**config.mk**
```make
export PLATFORM = asap7
export DESIGN_NAME = commit_unit_flat
export DESIGN_NICKNAME = d
export VERILOG_FILES = /design/src/rtl/commit_if.sv /design/src/rtl/commit_unit.sv /design/src/flat_wrapper.sv
export SDC_FILE = /design/constraint.sdc
export NUM_CORES = 1
export LEC_CHECK = 0
export BUFFER_PORTS_ARGS = -buffer_cell BUFx2_ASAP7_75t_R
export CORE_MARGIN = 1
export CORE_UTILIZATION = 39
export CORNER = BC
export DETAILED_ROUTE_END_ITERATION = 12
export PLACE_DENSITY = 0.92
export SLEW_MARGIN = 20
export SYNTH_ARGS = -nofsm -noshare
export SYNTH_HDL_FRONTEND = slang
export SYNTH_SLANG_ARGS = --single-unit
```
**constraint.sdc**
```tcl
# times in ps, capacitances in fF
create_clock -name clk -period 180 [get_ports clk]
set_input_delay 18 -clock clk [delete_from_list [all_inputs] [get_ports clk]]
set_output_delay 18 -clock clk [all_outputs]
set_load 1 [all_outputs]
```
**src/rtl/commit_if.sv**
```systemverilog
// Purpose : bundles the ROB-head, regfile, RAT, store and flush signals of the commit stage.
// Latency : none (wiring only).
// Backpressure: store handshake is st_req_o / st_ack_i; the ROB pops on dequeue_o.
// Modports:
//   master - ROB / memory side: drives the head entry and st_ack_i, and observes the commit outputs.
//   slave  - commit unit: reads the head entry and st_ack_i, and drives the commit outputs.
interface commit_if #(
  parameter int XLEN      = 32,
  parameter int ROB_IDX_W = 5
);
  logic                 head_valid_i;
  logic                 head_done_i;
  logic [XLEN-1:0]      head_pc_i;
  logic [ROB_IDX_W-1:0] head_rob_idx_i;
  logic [4:0]           head_rd_addr_i;
  logic [XLEN-1:0]      head_rd_data_i;
  logic                 head_regf_we_i;
  logic                 head_is_store_i;
  logic                 head_mispred_i;
  logic [XLEN-1:0]      head_pc_new_i;
  logic                 st_ack_i;

  logic                 dequeue_o;
  logic                 regf_we_o;
  logic [4:0]           regf_rd_addr_o;
  logic [XLEN-1:0]      regf_rd_data_o;
  logic [ROB_IDX_W-1:0] rat_clr_idx_o;
  logic                 st_req_o;
  logic                 flush_o;
  logic [XLEN-1:0]      redirect_pc_o;

  modport master (
    output head_valid_i, head_done_i, head_pc_i, head_rob_idx_i, head_rd_addr_i,
           head_rd_data_i, head_regf_we_i, head_is_store_i, head_mispred_i,
           head_pc_new_i, st_ack_i,
    input  dequeue_o, regf_we_o, regf_rd_addr_o, regf_rd_data_o, rat_clr_idx_o,
           st_req_o, flush_o, redirect_pc_o
  );

  modport slave (
    input  head_valid_i, head_done_i, head_pc_i, head_rob_idx_i, head_rd_addr_i,
           head_rd_data_i, head_regf_we_i, head_is_store_i, head_mispred_i,
           head_pc_new_i, st_ack_i,
    output dequeue_o, regf_we_o, regf_rd_addr_o, regf_rd_data_o, rat_clr_idx_o,
           st_req_o, flush_o, redirect_pc_o
  );
endinterface

```
**src/rtl/commit_unit.sv**
```systemverilog
// Purpose : in-order retire of the ROB head, one instruction per cycle; stores wait for ack, mispredicts flush.
// Latency : non-store retires combinationally; store retires on the ack cycle (>= 2 cycles); flush 1 cycle after.
// Backpressure: no retire while waiting for st_ack_i or during the flush cycle.
// Ports:
//   clk, rst        - clock, asynchronous active-high reset
//   cif (slave)     - ROB head entry in; dequeue / regfile write / RAT clear / store req / flush out
//   retire_count_o  - retired instruction count
//   flush_count_o   - flushes issued
// Config: define COMMIT_PERF_EN to implement the two counters; otherwise they are tied to 0.
module commit_unit #(
  parameter int XLEN      = 32,
  parameter int ROB_DEPTH = 32
) (
  input  logic        clk,
  input  logic        rst,
  commit_if.slave     cif,
  output logic [31:0] retire_count_o,
  output logic [31:0] flush_count_o
);
  localparam int ROB_IDX_W = $clog2(ROB_DEPTH);

  typedef enum logic [1:0] {RUN, STORE_WAIT, FLUSH} state_t;

  state_t state, state_nxt;
  logic   head_ready;
  logic   retire_alu;
  logic   retire_st;

  assign head_ready = cif.head_valid_i & cif.head_done_i;
  assign retire_alu = (state == RUN) & head_ready & ~cif.head_is_store_i;
  assign retire_st  = (state == STORE_WAIT) & cif.st_ack_i;

  // State register
  always_ff @(posedge clk or posedge rst) begin
    if (rst) state <= RUN;
    else     state <= state_nxt;
  end

  // Next-state logic; mispredict on a store is ignored because the store branch wins.
  always_comb begin
    state_nxt = state;
    case (state)
      RUN: begin
        if (head_ready & cif.head_is_store_i)  state_nxt = STORE_WAIT;
        else if (head_ready & cif.head_mispred_i) state_nxt = FLUSH;
      end
      STORE_WAIT: if (cif.st_ack_i) state_nxt = RUN;
      FLUSH:      state_nxt = RUN;
      default:    state_nxt = RUN;
    endcase
  end

  // Combinational commit strobes, forced low while in reset.
  always_comb begin
    cif.dequeue_o      = 1'b0;
    cif.regf_we_o      = 1'b0;
    cif.regf_rd_addr_o = '0;
    cif.regf_rd_data_o = '0;
    cif.rat_clr_idx_o  = '0;
    if (!rst) begin
      cif.dequeue_o = retire_alu | retire_st;
      if (retire_alu) begin
        // x0 retires without a write
        cif.regf_we_o      = cif.head_regf_we_i & (cif.head_rd_addr_i != 5'd0);
        cif.regf_rd_addr_o = cif.head_rd_addr_i;
        cif.regf_rd_data_o = cif.head_rd_data_i;
      end
      if (retire_alu | retire_st) cif.rat_clr_idx_o = cif.head_rob_idx_i;
    end
  end

  // Store request and flush pulse are decoded straight from the state register,
  // so reset drops them asynchronously.
  assign cif.st_req_o = (state == STORE_WAIT);
  assign cif.flush_o  = (state == FLUSH);

  always_ff @(posedge clk or posedge rst) begin
    if (rst)                                  cif.redirect_pc_o <= '0;
    else if (retire_alu & cif.head_mispred_i) cif.redirect_pc_o <= cif.head_pc_new_i;
  end

`ifdef COMMIT_PERF_EN
  always_ff @(posedge clk or posedge rst) begin
    if (rst) begin
      retire_count_o <= '0;
      flush_count_o  <= '0;
    end else begin
      if (cif.dequeue_o) retire_count_o <= retire_count_o + 32'd1;
      if (cif.flush_o)   flush_count_o  <= flush_count_o + 32'd1;
    end
  end
`else
  assign retire_count_o = '0;
  assign flush_count_o  = '0;
`endif

endmodule
```
**src/flat_wrapper.sv**
```systemverilog
// flat-port wrapper written by rule: the top's interface ports become plain ports
module commit_unit_flat 
#(
  parameter int XLEN      = 32,
  parameter int ROB_DEPTH = 32
)
  (clk, rst, retire_count_o, flush_count_o, cif_head_valid_i, cif_head_done_i, cif_head_pc_i, cif_head_rob_idx_i, cif_head_rd_addr_i, cif_head_rd_data_i, cif_head_regf_we_i, cif_head_is_store_i, cif_head_mispred_i, cif_head_pc_new_i, cif_st_ack_i, cif_dequeue_o, cif_regf_we_o, cif_regf_rd_addr_o, cif_regf_rd_data_o, cif_rat_clr_idx_o, cif_st_req_o, cif_flush_o, cif_redirect_pc_o);
  commit_if #(.XLEN(XLEN)) cif_i ();
  input  logic clk;
  input  logic rst;
  output logic [31:0] retire_count_o;
  output logic [31:0] flush_count_o;
  input wire logic [$bits(cif_i.head_valid_i)-1:0] cif_head_valid_i;
  input wire logic [$bits(cif_i.head_done_i)-1:0] cif_head_done_i;
  input wire logic [$bits(cif_i.head_pc_i)-1:0] cif_head_pc_i;
  input wire logic [$bits(cif_i.head_rob_idx_i)-1:0] cif_head_rob_idx_i;
  input wire logic [$bits(cif_i.head_rd_addr_i)-1:0] cif_head_rd_addr_i;
  input wire logic [$bits(cif_i.head_rd_data_i)-1:0] cif_head_rd_data_i;
  input wire logic [$bits(cif_i.head_regf_we_i)-1:0] cif_head_regf_we_i;
  input wire logic [$bits(cif_i.head_is_store_i)-1:0] cif_head_is_store_i;
  input wire logic [$bits(cif_i.head_mispred_i)-1:0] cif_head_mispred_i;
  input wire logic [$bits(cif_i.head_pc_new_i)-1:0] cif_head_pc_new_i;
  input wire logic [$bits(cif_i.st_ack_i)-1:0] cif_st_ack_i;
  output wire logic [$bits(cif_i.dequeue_o)-1:0] cif_dequeue_o;
  output wire logic [$bits(cif_i.regf_we_o)-1:0] cif_regf_we_o;
  output wire logic [$bits(cif_i.regf_rd_addr_o)-1:0] cif_regf_rd_addr_o;
  output wire logic [$bits(cif_i.regf_rd_data_o)-1:0] cif_regf_rd_data_o;
  output wire logic [$bits(cif_i.rat_clr_idx_o)-1:0] cif_rat_clr_idx_o;
  output wire logic [$bits(cif_i.st_req_o)-1:0] cif_st_req_o;
  output wire logic [$bits(cif_i.flush_o)-1:0] cif_flush_o;
  output wire logic [$bits(cif_i.redirect_pc_o)-1:0] cif_redirect_pc_o;
  assign cif_i.head_valid_i = cif_head_valid_i;
  assign cif_i.head_done_i = cif_head_done_i;
  assign cif_i.head_pc_i = cif_head_pc_i;
  assign cif_i.head_rob_idx_i = cif_head_rob_idx_i;
  assign cif_i.head_rd_addr_i = cif_head_rd_addr_i;
  assign cif_i.head_rd_data_i = cif_head_rd_data_i;
  assign cif_i.head_regf_we_i = cif_head_regf_we_i;
  assign cif_i.head_is_store_i = cif_head_is_store_i;
  assign cif_i.head_mispred_i = cif_head_mispred_i;
  assign cif_i.head_pc_new_i = cif_head_pc_new_i;
  assign cif_i.st_ack_i = cif_st_ack_i;
  assign cif_dequeue_o = cif_i.dequeue_o;
  assign cif_regf_we_o = cif_i.regf_we_o;
  assign cif_regf_rd_addr_o = cif_i.regf_rd_addr_o;
  assign cif_regf_rd_data_o = cif_i.regf_rd_data_o;
  assign cif_rat_clr_idx_o = cif_i.rat_clr_idx_o;
  assign cif_st_req_o = cif_i.st_req_o;
  assign cif_flush_o = cif_i.flush_o;
  assign cif_redirect_pc_o = cif_i.redirect_pc_o;
  commit_unit #(.XLEN(XLEN), .ROB_DEPTH(ROB_DEPTH)) u_core (.clk(clk), .rst(rst), .cif(cif_i), .retire_count_o(retire_count_o), .flush_count_o(flush_count_o));
endmodule
```
=== After elaboration in Yosys (flattened, before gate mapping) ===
Cells that the tools add are included.

* Memory bits (read-only): 0
* RAM bits: 0
* Bits in latches: 0
* Input port bits: 114
* Bits in registers: 34
* Memories kept: 0

* Shifts and indexed selects: 0
* Order comparisons: 0
* Reductions and logical operators: 3
* Multiplexer cells: 13
* Multiply operators: 0
* Equal/unequal tests: 4
* Add/sub/neg operators: 0
* Bitwise operators: 10
* Div/mod/pow operators: 0

{| class="wikitable"
|+ Operators with widths
! operator !! count
|-
| 2-to-1 mux 32 bit || 2
|-
| 2-to-1 mux 5 bit || 4
|-
| bitwise AND 1 bit || 8
|-
| 2-to-1 mux 2 bit || 3
|-
| nonzero test 5 bit || 1
|-
| one-hot mux 2 bit (2 select lines) || 1
|-
| 2-to-1 mux 1 bit || 3
|-
| inequality test 3 bit (second input constant) || 1
|-
| == test 2 x 1 -> 1 bit (second input constant) || 1
|-
| == test 2 bit (second input constant) || 1
|-
| logical NOT 2 bit || 1
|-
| inequality test 2 bit (second input constant) || 1
|-
| AND reduction 2 bit || 1
|-
| inverter 1 bit || 1
|-
| OR 1 bit || 1
|}

=== Depth between registers and ports, before layout ===
Gate-level depths: netlist of the first run.

* Word-level depth: 6
* Mapped depth: 5
* Depth with buffers taken out: 3

=== Worst setup path before layout of the first run ===
No wires, ideal clock.

* Path type: input -> output
* Start point: in rst
* End point: out cif_rat_clr_idx_o[1]
* Slack: 21.5 ps
* Cell stages on the path: 4
* Arrival: 140.5 ps
* Path buffers: 1
* Cells stage by stage: INVx2 > AND5x2 > BUFx6f > OA21x2

* Word-level cells in the longest chain between the ends: 1

{| class="wikitable"
|+ RTL lines
! item !! RTL line !! source
|-
| from (decl) || flat_wrapper.sv:10 || <nowiki>input logic rst;</nowiki>
|-
| 2-to-1 mux 5 bit || commit_unit.sv:60 || <nowiki>if (!rst) begin</nowiki>
|-
| to (decl) || flat_wrapper.sv:28 || <nowiki>output wire logic [$bits(cif_i.rat_clr_idx_o)-1:0] cif_rat_clr_idx_o;</nowiki>
|}

Every way passes these cells.

=== Worst setup path in the final report of the first run ===
* Start point: reg u_core.state[1]
* End point: out cif_regf_rd_data_o[31]

* Word-level cells in the longest chain between the ends: 5

{| class="wikitable"
|+ RTL lines
! item !! RTL line !! source
|-
| from (decl) || commit_unit.sv:24 || <nowiki>state_t state, state_nxt;</nowiki>
|-
| from (signal assigned) || commit_unit.sv:36 || <nowiki>else state <= state_nxt;</nowiki>
|-
| logical NOT 2 bit || commit_unit.sv:30 || <nowiki>assign retire_alu = (state == RUN) & head_ready & ~cif.head_is_store_i;</nowiki>
|-
| bitwise AND 1 bit (2 in series) || commit_unit.sv:30 ||
|-
| 2-to-1 mux 32 bit || commit_unit.sv:62 || <nowiki>if (retire_alu) begin</nowiki>
|-
| 2-to-1 mux 32 bit || commit_unit.sv:60 ||
|-
| to (decl) || flat_wrapper.sv:27 || <nowiki>output wire logic [$bits(cif_i.regf_rd_data_o)-1:0] cif_regf_rd_data_o;</nowiki>
|}

Every way passes these cells.

==> Implementation_results.wiki, run 1 <==
{| class="wikitable"
! Metric !! Value
|-
| Total number of H-tree levels || 2
|-
| Count of buffers from port buffering || 159
|-
| Share of async-settable or async-resettable flops after synthesis || 100%
|-
| Flop and latch count out of synthesis || 34
|-
| Maximum achievable frequency || between 5 and 6 GHz
|-
| DIE HEIGHT || 11.3 um
|-
| Highest cell delay on the worst timing path || 55 ps
|-
| Overall track demand over capacity in global routing || 8.46%
|-
| Worst relative slew slack || 77.3%
|-
| Most used standard cell by instance count after synthesis || BUFx2_ASAP7_75t_R
|-
| Failing checks || setup timing
|-
| Horizontal extent of the die || 11.3 um
|-
| Drc violations || 0
|-
| Worst reg-to-reg setup slack || 4 ps
|-
| Synth top cells by count || BUFx2_ASAP7_75t_R (72), AND2x2_ASAP7_75t_R (38), OA21x2_ASAP7_75t_R (38)
|-
| Category of the worst setup path launch point || register
|-
| Number of library cell types mapped by synthesis || 20
|-
| Minimum clock period after layout || just under 200 ps
|-
| CTS buffer count || 5
|-
| Remaining global-route overflow || 0
|-
| Unrepaired setup endpoints after global routing || true
|-
| Sequential area share after synthesis || about two fifths
|-
| Final estimated routing congestion in global placement || approximately 0.55
|-
| Endpoint class of the critical path || primary output
|-
| Final count of negative-setup-slack endpoints || 44
|-
| Power per standard cell area || 19,700 nW/um^2
|-
| Core footprint || 84.8 sq um
|-
| Placement-stage worst setup slack || 12.2 ps
|-
| Dominant cell type by area after synthesis || DFFASRHQNx1_ASAP7_75t_R
|-
| Routed wire length on M3 || just under 400 um
|-
| Max Buffers Root-to-Sink || 2
|-
| Die ar. || between 100 and 150 sq um
|-
| Net count reported at finish || 583
|-
| Worst setup path class || reg2out
|-
| Leakage Power || 25.4 nW
|-
| First drt pass iteration count || 3
|-
| CTS Root Buffer Type || BUFx2_ASAP7_75t_R
|-
| Clock tree from TritonCTS || built
|-
| Largest cells by area after synthesis || DFFASRHQNx1_ASAP7_75t_R (38%), BUFx2_ASAP7_75t_R (16%), OA21x2_ASAP7_75t_R (12%), OR5x1_ASAP7_75t_R (11%), AND2x2_ASAP7_75t_R (9.9%)
|-
| Wire per inst || 1.74 um
|-
| DRT M2 WL || between 200 and 300 um
|-
| Placed wire-length estimate after detailed placement || a little under 800 um
|-
| Worst Path Arrival || 181 ps
|-
| Number of global-route vias before repair || about 3,000
|-
| Series of cell instances along the critical path || AND5x2, BUFx6f, AND2x2, BUFx2
|-
| Post-placement cell count || 525
|-
| Outcome || finished with violations
|-
| Area share of the largest cell type after synthesis || 38.2%
|-
| Count of inserted antenna diode cells || 0
|-
| Insertion delay of the later-clocked pin in the worst-skew pair || 38 ps
|-
| Yosys warns || 1
|-
| Mean number of vias per cell || 5.70
|-
| Total of max-cap violations || 0
|-
| Worst vdd ir || 4.97 mV
|-
| Pin count of the biggest net entering global routing || 35
|-
| Worst Clk Skew || 2.77 ps
|-
| TritonCTS Sinks || 34
|-
| Leading register cell type out of synthesis || DFFASRHQNx1_ASAP7_75t_R
|-
| M4 routed wirelength || 148 um
|-
| Wire length of the first global-routing pass || 1390 um
|-
| Antenna viol nets, final || 0
|-
| Total length of routed wires || between 900 and 1000 um
|-
| Crit Path Max Fanout || 22
|-
| Minimum setup slack in the final design || -19.0 ps
|-
| Post-layout instance count excluding filler cells || 538
|-
| Netlist Area Pre-Place || 33.7 sq um
|-
| Clock input transition at the sequential cells of the worst setup and hold paths || 25 ps
|-
| Mean Syn Cell Area || 0.123 sq um
|-
| Proportion of layout cells with a drive suffix above 1 || 56.8%
|-
| Transition time of the tightest slew-check pin || 72.7 ps
|-
| Share of the clock period used by the worst path after layout || 111%
|-
| Area growth, synth to finish || 42.4%
|-
| Boundary Pins || 256
|-
| Final max-slew violation count || 0
|-
| Path category of the worst min-delay check || in2async
|-
| Hold Violations, Final || 0
|-
| Number of DRC violations after detailed-routing iteration 0 || 22
|-
| Vias after detailed routing || 3,066
|-
| Total number of placement rows || 34
|-
| Worst Reg-to-Reg Cells || 6
|-
| Critical-path top delay cell || DFFASRHQNx1_ASAP7_75t_R
|-
| Starting Density || 39.8%
|-
| Synthesized instance count || 275
|-
| Required time reported for the critical path endpoint || 162 ps
|}
## sequential cells by signal, summed over array words and instances, names as in the netlist
| register | cells |
|---|---|
| u_core.cif.redirect_pc_o | 32 |
| u_core.state | 2 |
## critical path: cells and delay by family (launching register included)
kind	cells	cell delay, ps
flops	1	55
simple gates	2	51
buf+inv	2	35
## cells by family (layout without fill, tap and decap cells)
family / after synthesis / in the layout / synth area share, %
AO/OA/AOI/OAI: 38 / 38 / 11.5
buffers and inverters: 119 / 218 / 24.2
AND/OR/NAND/NOR: 82 / 82 / 25.8
flip-flops: 34 / 34 / 38.2
other: 2 / 98 / 0.259
## layout make-up
class | instances | area, sq um
tie | 98 | 4.29
tap | 68 | 1.98
clock inverter | 1 | 0.0875
clock buffer | 7 | 0.773
timing repair buffer | 175 | 13.7
inverter | 35 | 1.56
sequential | 34 | 12.9
multi-input combinational | 120 | 12.7
fill | 462 | 36.7
## cells in the final DEF, fill, tap and decap left out
master | netlist | layout
BUFx2_ASAP7_75t_R | 72 | 158
TIELOx1_ASAP7_75t_R | 1 | 64
OA21x2_ASAP7_75t_R | 38 | 38
AND2x2_ASAP7_75t_R | 38 | 36
DFFASRHQNx1_ASAP7_75t_R | 34 | 34
TIEHIx1_ASAP7_75t_R | 1 | 34
INVx1_ASAP7_75t_R | 34 | 33
OR5x1_ASAP7_75t_R | 33 | 33
BUFx3_ASAP7_75t_R | 6 | 13
BUFx6f_ASAP7_75t_R | 5 | 6
AND2x4_ASAP7_75t_R | 1 | 3
AND5x2_ASAP7_75t_R | 2 | 2
INVx2_ASAP7_75t_R | 1 | 2
NOR2x1_ASAP7_75t_R | 2 | 2
AND3x1_ASAP7_75t_R | 2 | 2
NAND2x1_ASAP7_75t_R | 1 | 1
NAND2x2_ASAP7_75t_R | 1 | 1
AND4x2_ASAP7_75t_R | 0 | 1
OR2x4_ASAP7_75t_R | 1 | 1
BUFx8_ASAP7_75t_R | 0 | 1
INVx4_ASAP7_75t_R | 0 | 1
BUFx12_ASAP7_75t_R | 0 | 1
BUFx4_ASAP7_75t_R | 0 | 1
BUFx12f_ASAP7_75t_R | 0 | 1
BUFx10_ASAP7_75t_R | 0 | 1
## path summary, 6_finish.rpt
check,to,startpoint
max,cif_regf_rd_data_o[31],u_core.state[1]
min,u_core.cif.redirect_pc_o[21],rst
max reg2reg,u_core.cif.redirect_pc_o[29],u_core.state[1]
min reg2reg,u_core.cif.redirect_pc_o[17],u_core.cif.redirect_pc_o[17]
max in group asynchronous,u_core.cif.redirect_pc_o[10],rst
min in group clk,u_core.state[1],cif_head_mispred_i
## repair_timing
action / 4_1_cts / 5_1_grt
setup endpoints to repair: 46 / 64
hold endpoints to repair: 1 / 0
gates cloned: 1 / 1
gates resized for setup: 16 / 6
setup buffers: 1 / 1
hold buffers: 1 / 0
## through the flow
| stage | area [sq um] | hold WS [ps] | total power, mW | util [%] | TNS, ps |
|---|---|---|---|---|---|
| detailed placement | 46.1 | 42.1 | 0.740 | 54.4 | 0 |
| CTS | 47.6 | 7.34 | 0.943 | 56.2 | -828 |
| global route | 48.0 | 5.59 | 0.977 | 56.7 | -1023 |
| floorplan | 37.9 | 27.6 | 0.621 | - | 0 |
| finish | 48.0 | 6.00 | 0.945 | 56.7 | -704 |
| global placement | 46.1 | 41.6 | 0.736 | 54.4 | 0 |
## routing by layer
layer  part of all wire (%)  track usage [%]
M2                       30             16.2
M3                       42             16.0
M4                       16             4.71
M5                       12             5.13
M6                        0                0
M7                        0                0
## power breakdown
part / leakage [nW] / internal [mW] / switching (mW) / total [mW]
logic: 20.6 / 0.197 / 0.165 / 0.362
registers: 4.10 / 0.356 / 0.0224 / 0.379
clock network: 0.663 / 0.103 / 0.101 / 0.205
total: 25.4 / 0.657 / 0.289 / 0.945
Note: power is estimated with default switching activity, not from simulation.
==> run 2, diff against run 1 <==
CELL_PAD_IN_SITES_DETAIL_PLACEMENT = 0   (was not set)
CELL_PAD_IN_SITES_GLOBAL_PLACEMENT = 1   (was not set)
CORE_UTILIZATION = 26   (was 39)
CTS_CLUSTER_DIAMETER = 40   (was not set)
PLACE_DENSITY = 0.9   (was 0.92)
==> Implementation_results.wiki, run 2 (same netlist as run 1, synthesis figures left out) <==
{| class="wikitable"
! Metric !! Value
|-
| Total of max-cap violations || 0
|-
| Number of DRC violations after detailed-routing iteration 0 || 25
|-
| Post-CTS setup repair buffer count || 0
|-
| Total number of H-tree levels || 2
|-
| Number of global-route vias before repair || 3,066
|-
| Area growth, synth to finish || 42.6%
|-
| First drt pass iteration count || 3
|-
| Boundary Pins || 256
|-
| Largest registers || u_core.cif.redirect_pc_o x32, u_core.state x2
|-
| Count of inserted antenna diode cells || 0
|-
| Final estimated routing congestion in global placement || 0.580
|-
| Worst relative slew slack || 79.3%
|-
| Largest register by flop count || u_core.cif.redirect_pc_o
|-
| Worst setup path class || reg2out
|-
| Total length of routed wires || 989 um
|-
| Leakage Power || approximately 25 nW
|-
| Worst Clk Skew || between 1.5 and 2 ps
|-
| Proportion of layout cells with a drive suffix above 1 || between 50% and 60%
|-
| Number of flip-flops under the largest register name || 32
|-
| Max Buffers Root-to-Sink || 2
|-
| Core footprint || between 100 and 150 sq um
|-
| Power per standard cell area || a little under 20,000 nW/um^2
|-
| Pin count of the biggest net entering global routing || 35
|-
| Overall track demand over capacity in global routing || 6.46%
|-
| CTS buffer count || 5
|-
| Remaining global-route overflow || 0
|-
| Share of the clock period used by the worst path after layout || 110%
|-
| Drc violations || 0
|-
| Transition time of the tightest slew-check pin || around 66 ps
|-
| Clock tree from TritonCTS || built
|-
| Worst Reg-to-Reg Cells || 4
|-
| Leading cell type in the layout, fill and taps excluded || BUFx2_ASAP7_75t_R
|-
| Unrepaired setup endpoints after global routing || true
|-
| Clock input transition at the sequential cells of the worst setup and hold paths || 16 ps
|-
| Insertion delay of the later-clocked pin in the worst-skew pair || between 40 and 50 ps
|-
| Worst vdd ir || 4.11 mV
|-
| R2R Path End || u_core.cif.redirect_pc_o[13]
|-
| Starting Density || 26.9%
|-
| Critical R2R Launch || u_core.state[0]
|-
| Placed wire-length estimate after detailed placement || between 800 and 900 um
|-
| Minimum clock period after layout || 198 ps
|-
| Crit Path Max Fanout || 22
|-
| Wire length of the first global-routing pass || 1490 um
|-
| Total number of placement rows || 41
|-
| CTS Root Buffer Type || BUFx4_ASAP7_75t_R
|-
| Failing checks || setup timing
|-
| Most frequent cells in the layout || BUFx2_ASAP7_75t_R (154), TIELOx1_ASAP7_75t_R (64), OA21x2_ASAP7_75t_R (38)
|-
| Path category of the worst min-delay check || in2async
|-
| Worst reg-to-reg setup slack || 16 ps
|-
| DIE HEIGHT || approximately 13 um
|-
| Die ar. || roughly 180 sq um
|-
| Net count reported at finish || 582
|-
| Mean number of vias per cell || 5.61
|-
| Worst Path Arrival || 180 ps
|-
| Wire per inst || 1.80 um
|-
| Hold Violations, Final || 0
|-
| Final max-slew violation count || 0
|-
| Share of the core filled with cells || 38.3%
|-
| Fin Setup TNS || -617 ps
|-
| Maximum achievable frequency || 5.05 GHz
|-
| Category of the worst setup path launch point || register
|-
| Final hold slack || 4.52 ps
|-
| Outcome || finished with violations
|-
| Count of buffers from port buffering || 159
|-
| Antenna viol nets, final || 0
|-
| Horizontal extent of the die || 13.4 um
|-
| Required time reported for the critical path endpoint || about 160 ps
|-
| Vias after detailed routing || 3,088
|-
| Minimum setup slack in the final design || -18.0 ps
|-
| TritonCTS Sinks || 34
|-
| Endpoint class of the critical path || primary output
|-
| Final count of negative-setup-slack endpoints || 44
|}
[run 2: changes by cell type in the layout (fill, tap and decap cells not counted), sizes merged]
cell,delta
BUF,-2
[run 2: final cells by class]
class,count,area (sq um)
Timing Repair Buffer,174,13.6
Sequential cell,34,12.9
Multi-Input combinational cell,120,12.7
Tie cell,98,4.29
Tap cell,82,2.39
Fill cell,626,77.4
Inverter,35,1.55
Clock inverter,1,0.0729
Clock buffer,6,0.685
[run 2: per-layer routing]
| metal | vias up | routed length (um) | GRT usage [%] |
|---|---|---|---|
| M7 | - | 0 | 0 |
| M4 | 117 | 138 | 3.50 |
| M6 | 0 | 0 | 0 |
| M5 | 0 | 82 | 3.05 |
| M1 | 1137 | - | - |
| M2 | 1532 | 321 | 12.0 |
| M3 | 302 | 446 | 13.2 |
[run 2: per-stage QoR]
step | area (sq um) | power, mW | instances | setup WS (ps)
after CTS | 47.9 | 0.933 | 550 | -18.8
final | 48.1 | 0.930 | 550 | -18.0
after detailed placement | 46.6 | 0.741 | 540 | 14.7
after floorplan | 37.9 | 0.621 | 371 | 21.5
after global routing | 48.1 | 0.964 | 550 | -24.6
after global placement | 46.6 | 0.739 | 540 | 16.1
[run 2: worst max-delay path, stage by stage, from the launching register on]
cell and delay, ps:
DFFASRHQNx1_ASAP7_75t_R 49, AND5x2_ASAP7_75t_R 35, BUFx12f_ASAP7_75t_R 18, OR2x4_ASAP7_75t_R 21
BUFx2_ASAP7_75t_R 13
[run 2: repair_timing]
item	CTS	global route
gates cloned	1	0
hold buffers	2	0
hold endpoints to repair	8	0
pin swaps	0	1
setup endpoints to repair	46	45
resized for setup	14	4
[run 2: report_power, final]
group          switching, mW  internal [mW]  leakage (nW)  total (mW)
Sequential            0.0216          0.358          4.10       0.380
Clock                 0.0941         0.0943         0.582       0.188
Combinational          0.166          0.196          20.2       0.362
Total                  0.281          0.649          24.9       0.930
[run 2: worst max path at each step]
stage                          from                    to  slack (ps)  cells past startpoint
floorplan                       rst  cif_rat_clr_idx_o[1]          21                      4
CTS                 u_core.state[0]         cif_dequeue_o         -19                      4
detailed placement  cif_head_done_i         cif_dequeue_o          15                      6
finish              u_core.state[0]         cif_dequeue_o         -18                      4
global placement    cif_head_done_i         cif_dequeue_o          16                      6
global route        u_core.state[0]         cif_dequeue_o         -25                      4
==> run 3, diff against run 2 <==
ABC_AREA = 1   (was not set)
CORE_UTILIZATION = 29   (was 26)
PLACE_DENSITY = 0.92   (was 0.9)
==> Implementation_results.wiki, run 3 <==
{| class="wikitable"
! Metric !! Value
|-
| Number of global-route vias before repair || 3,642
|-
| Routed wire length on M3 || around 540 um
|-
| Max Buffers Root-to-Sink || 2
|-
| Area share of the largest cell type after synthesis || 32.5%
|-
| Total number of H-tree levels || 2
|-
| Maximum achievable frequency || 4.92 GHz
|-
| Total number of placement rows || 42
|-
| Placed wire-length estimate after detailed placement || just under 900 um
|-
| Total length of routed wires || 1130 um
|-
| Crit Path Max Fanout || 14
|-
| Leakage Power || 30.3 nW
|-
| Synthesized-area fraction occupied by adder cells || 0%
|-
| Sequential area share after synthesis || 32.5%
|-
| Count of inserted antenna diode cells || 0
|-
| Total of max-cap violations || 0
|-
| Area after DPL || about 53 sq um
|-
| Starting Density || 30.1%
|-
| Share of the clock period used by the worst path after layout || 113%
|-
| Yosys warns || 1
|-
| Mean number of vias per cell || 5.54
|-
| Largest register by flop count || u_core.cif.redirect_pc_o
|-
| Flop and latch count out of synthesis || 34
|-
| Mean Syn Cell Area || 0.122 sq um
|-
| CTS Root Buffer Type || BUFx4_ASAP7_75t_R
|-
| Endpoint class of the critical path || primary output
|-
| Failing checks || setup timing
|-
| Proportion of layout cells with a drive suffix above 1 || a little over two fifths
|-
| Horizontal extent of the die || 13.7 um
|-
| Synthesized-area fraction occupied by and/or/nand/nor cells || 35.0%
|-
| Unrepaired setup endpoints after global routing || true
|-
| Category of the worst setup path launch point || register
|-
| Antenna viol nets, final || 0
|-
| Outcome || finished with violations
|-
| Boundary Pins || around 260
|-
| CTS buffer count || 5
|-
| Final Cell Area || between 50 and 60 sq um
|-
| Critical-path top delay cell || DFFASRHQNx1_ASAP7_75t_R
|-
| Final count of negative-setup-slack endpoints || 44
|-
| Most frequent cells in the layout || BUFx2_ASAP7_75t_R (167), TIELOx1_ASAP7_75t_R (64), INVx1_ASAP7_75t_R (42)
|-
| First drt pass iteration count || 3
|-
| Worst setup path class || reg2out
|-
| Worst relative slew slack || 75.3%
|-
| Minimum clock period after layout || ~200 ps
|-
| Required time reported for the critical path endpoint || between 150 and 200 ps
|-
| Dominant cell type by area after synthesis || DFFASRHQNx1_ASAP7_75t_R
|-
| Leading cell type in the layout, fill and taps excluded || BUFx2_ASAP7_75t_R
|-
| Worst Clk Skew || 1.84 ps
|-
| Synthesized-area fraction occupied by ao, oa, aoi and oai cells || between 10 and 15%
|-
| Clock tree from TritonCTS || built
|-
| Die ar. || 187 sq um
|-
| M4 routed wirelength || 105 um
|-
| Leading register cell type out of synthesis || DFFASRHQNx1_ASAP7_75t_R
|-
| Net count reported at finish || 671
|-
| Path category of the worst min-delay check || in2reg
|-
| DIE HEIGHT || approximately 14 um
|-
| Highest cell delay on the worst timing path || 52 ps
|-
| Vias after detailed routing || 3,558
|-
| Netlist Area Pre-Place || 39.6 sq um
|-
| Pin count of the biggest net entering global routing || 36
|-
| Share of async-settable or async-resettable flops after synthesis || 100%
|-
| Wire length of the first global-routing pass || ~1800 um
|-
| Worst vdd ir || 5.26 mV
|-
| DRT M2 WL || 364 um
|-
| Share of the synthesized netlist area taken by xor and xnor gates || 0%
|-
| Post-layout instance count excluding filler cells || 642
|-
| TritonCTS Sinks || 34
|-
| Hold Violations, Final || 0
|-
| Largest registers || u_core.cif.redirect_pc_o x32, u_core.state x2
|-
| Final hold slack || 3.45 ps
|-
| Worst Path Arrival || 185 ps
|-
| Overall track demand over capacity in global routing || 7.18%
|-
| Minimum setup slack in the final design || -23.3 ps
|-
| Final estimated routing congestion in global placement || between 0.5 and 0.6
|-
| Series of cell instances along the critical path || NAND2x2, NOR2x2, BUFx12f, AND3x1, BUFx2
|-
| Share of the core filled with cells || 44.6%
|-
| Largest cells by area after synthesis || DFFASRHQNx1_ASAP7_75t_R (33%), NAND3x1_ASAP7_75t_R (14%), BUFx2_ASAP7_75t_R (13%), OAI21x1_ASAP7_75t_R (9.4%), AND3x1_ASAP7_75t_R (8.4%)
|-
| Area growth, synth to finish || 48.2%
|-
| Transition time of the tightest slew-check pin || 79.1 ps
|-
| Most used standard cell by instance count after synthesis || BUFx2_ASAP7_75t_R
|-
| Overall power after layout || 1.04 mW
|-
| Core footprint || 132 sq um
|-
| Final max-slew violation count || 0
|-
| Insertion delay of the later-clocked pin in the worst-skew pair || 40 ps
|-
| Synthesized instance count || 325
|-
| Dominant combinational cell family by area after synthesis || simple AND/OR/NAND/NOR gates
|-
| Number of DRC violations after detailed-routing iteration 0 || 72
|-
| Power per standard cell area || 17,700 nW/um^2
|-
| Remaining global-route overflow || 0
|-
| Wire per inst || 1.77 um
|-
| Drc violations || 0
|-
| Count of buffers from port buffering || 159
|-
| Number of flip-flops under the largest register name || 32
|-
| Number of library cell types mapped by synthesis || 17
|-
| Post-placement cell count || 592
|-
| Synth top cells by count || BUFx2_ASAP7_75t_R (73), INVx1_ASAP7_75t_R (44), AND3x1_ASAP7_75t_R (38)
|-
| Clock input transition at the sequential cells of the worst setup and hold paths || about 18 ps
|}
## run 3: changes by cell type in the layout (fill, tap and decap cells not counted), sizes merged, moves of 2 or more
cell / delta
AND2: -37
AND3: +36
AND5: -2
AOI21: +5
BUF: +39
INV: +9
NAND2: +35
NAND3: +35
NOR2: +10
OA21: -38
OAI21: +32
OR5: -33
## run 3: final timing paths
kind / cells past startpoint / endpoint / start / slack, ps
max in group asynchronous: 3 / u_core.cif.redirect_pc_o[0] / rst / 147
worst min-delay path: 4 / u_core.cif.redirect_pc_o[11] / cif_head_pc_new_i[11] / 3
worst max register to register: 6 / u_core.cif.redirect_pc_o[28] / u_core.state[1] / 8
min in group asynchronous: 3 / u_core.state[1] / rst / 11
worst max-delay path: 5 / cif_regf_rd_data_o[12] / u_core.state[1] / -23
worst min register to register: 3 / u_core.cif.redirect_pc_o[0] / u_core.cif.redirect_pc_o[0] / 46
## run 3: final cells by class
class | instances | area [sq um]
clock buffers | 7 | 0.919
clock inverters | 1 | 0.0875
multi-input cells | 162 | 18.9
inverters | 44 | 1.97
flip-flops and latches | 34 | 12.9
tie cells | 98 | 4.29
fillers | 652 | 73.0
repair buffers | 212 | 17.2
well taps | 84 | 2.45
## run 3: what timing repair did
action | 4_1_cts | 5_1_grt
gates cloned | 2 | 2
hold buffers | 32 | 0
setup buffers | 5 | 2
resized for setup | 25 | 23
pin swaps | 10 | 2
hold endpoints to repair | 32 | 0
endpoints found under the setup margin | 43 | 57
## run 3: metal layers
metal	vias up	share of wire [%]	GRT usage, %
M4	168	9.3	3.06
M2	1771	32	13.5
M7	-	0	0
M1	1318	-	-
M3	301	48	14.2
M5	0	11	4.55
M6	0	0	0
## run 3: logic make-up after synthesis
kind of cell,after synthesis
flip-flops,34
other,2
AO/OA/AOI/OAI,38
buffers and inverters,127
AND/OR/NAND/NOR,124
## run 3: power breakdown
part           internal [mW]  switching, mW  total (mW)
Clock                  0.132          0.103       0.235
Combinational          0.207          0.260       0.466
Sequential             0.319         0.0198       0.339
## run 3: stage by stage
step,worst slack (ps),TNS [ps]
floorplan,18.0,0
global placement,17.6,0
detailed placement,15.3,0
CTS,-22.8,-882
global route,-31.6,-1226
finish,-23.3,-860
## run 3: worst max-delay path, delay by kind of cell, from the launching register on
family	cells	cell delay, ps
AND/OR/NAND/NOR	3	53
flip-flops	1	52
buffers and inverters	2	34
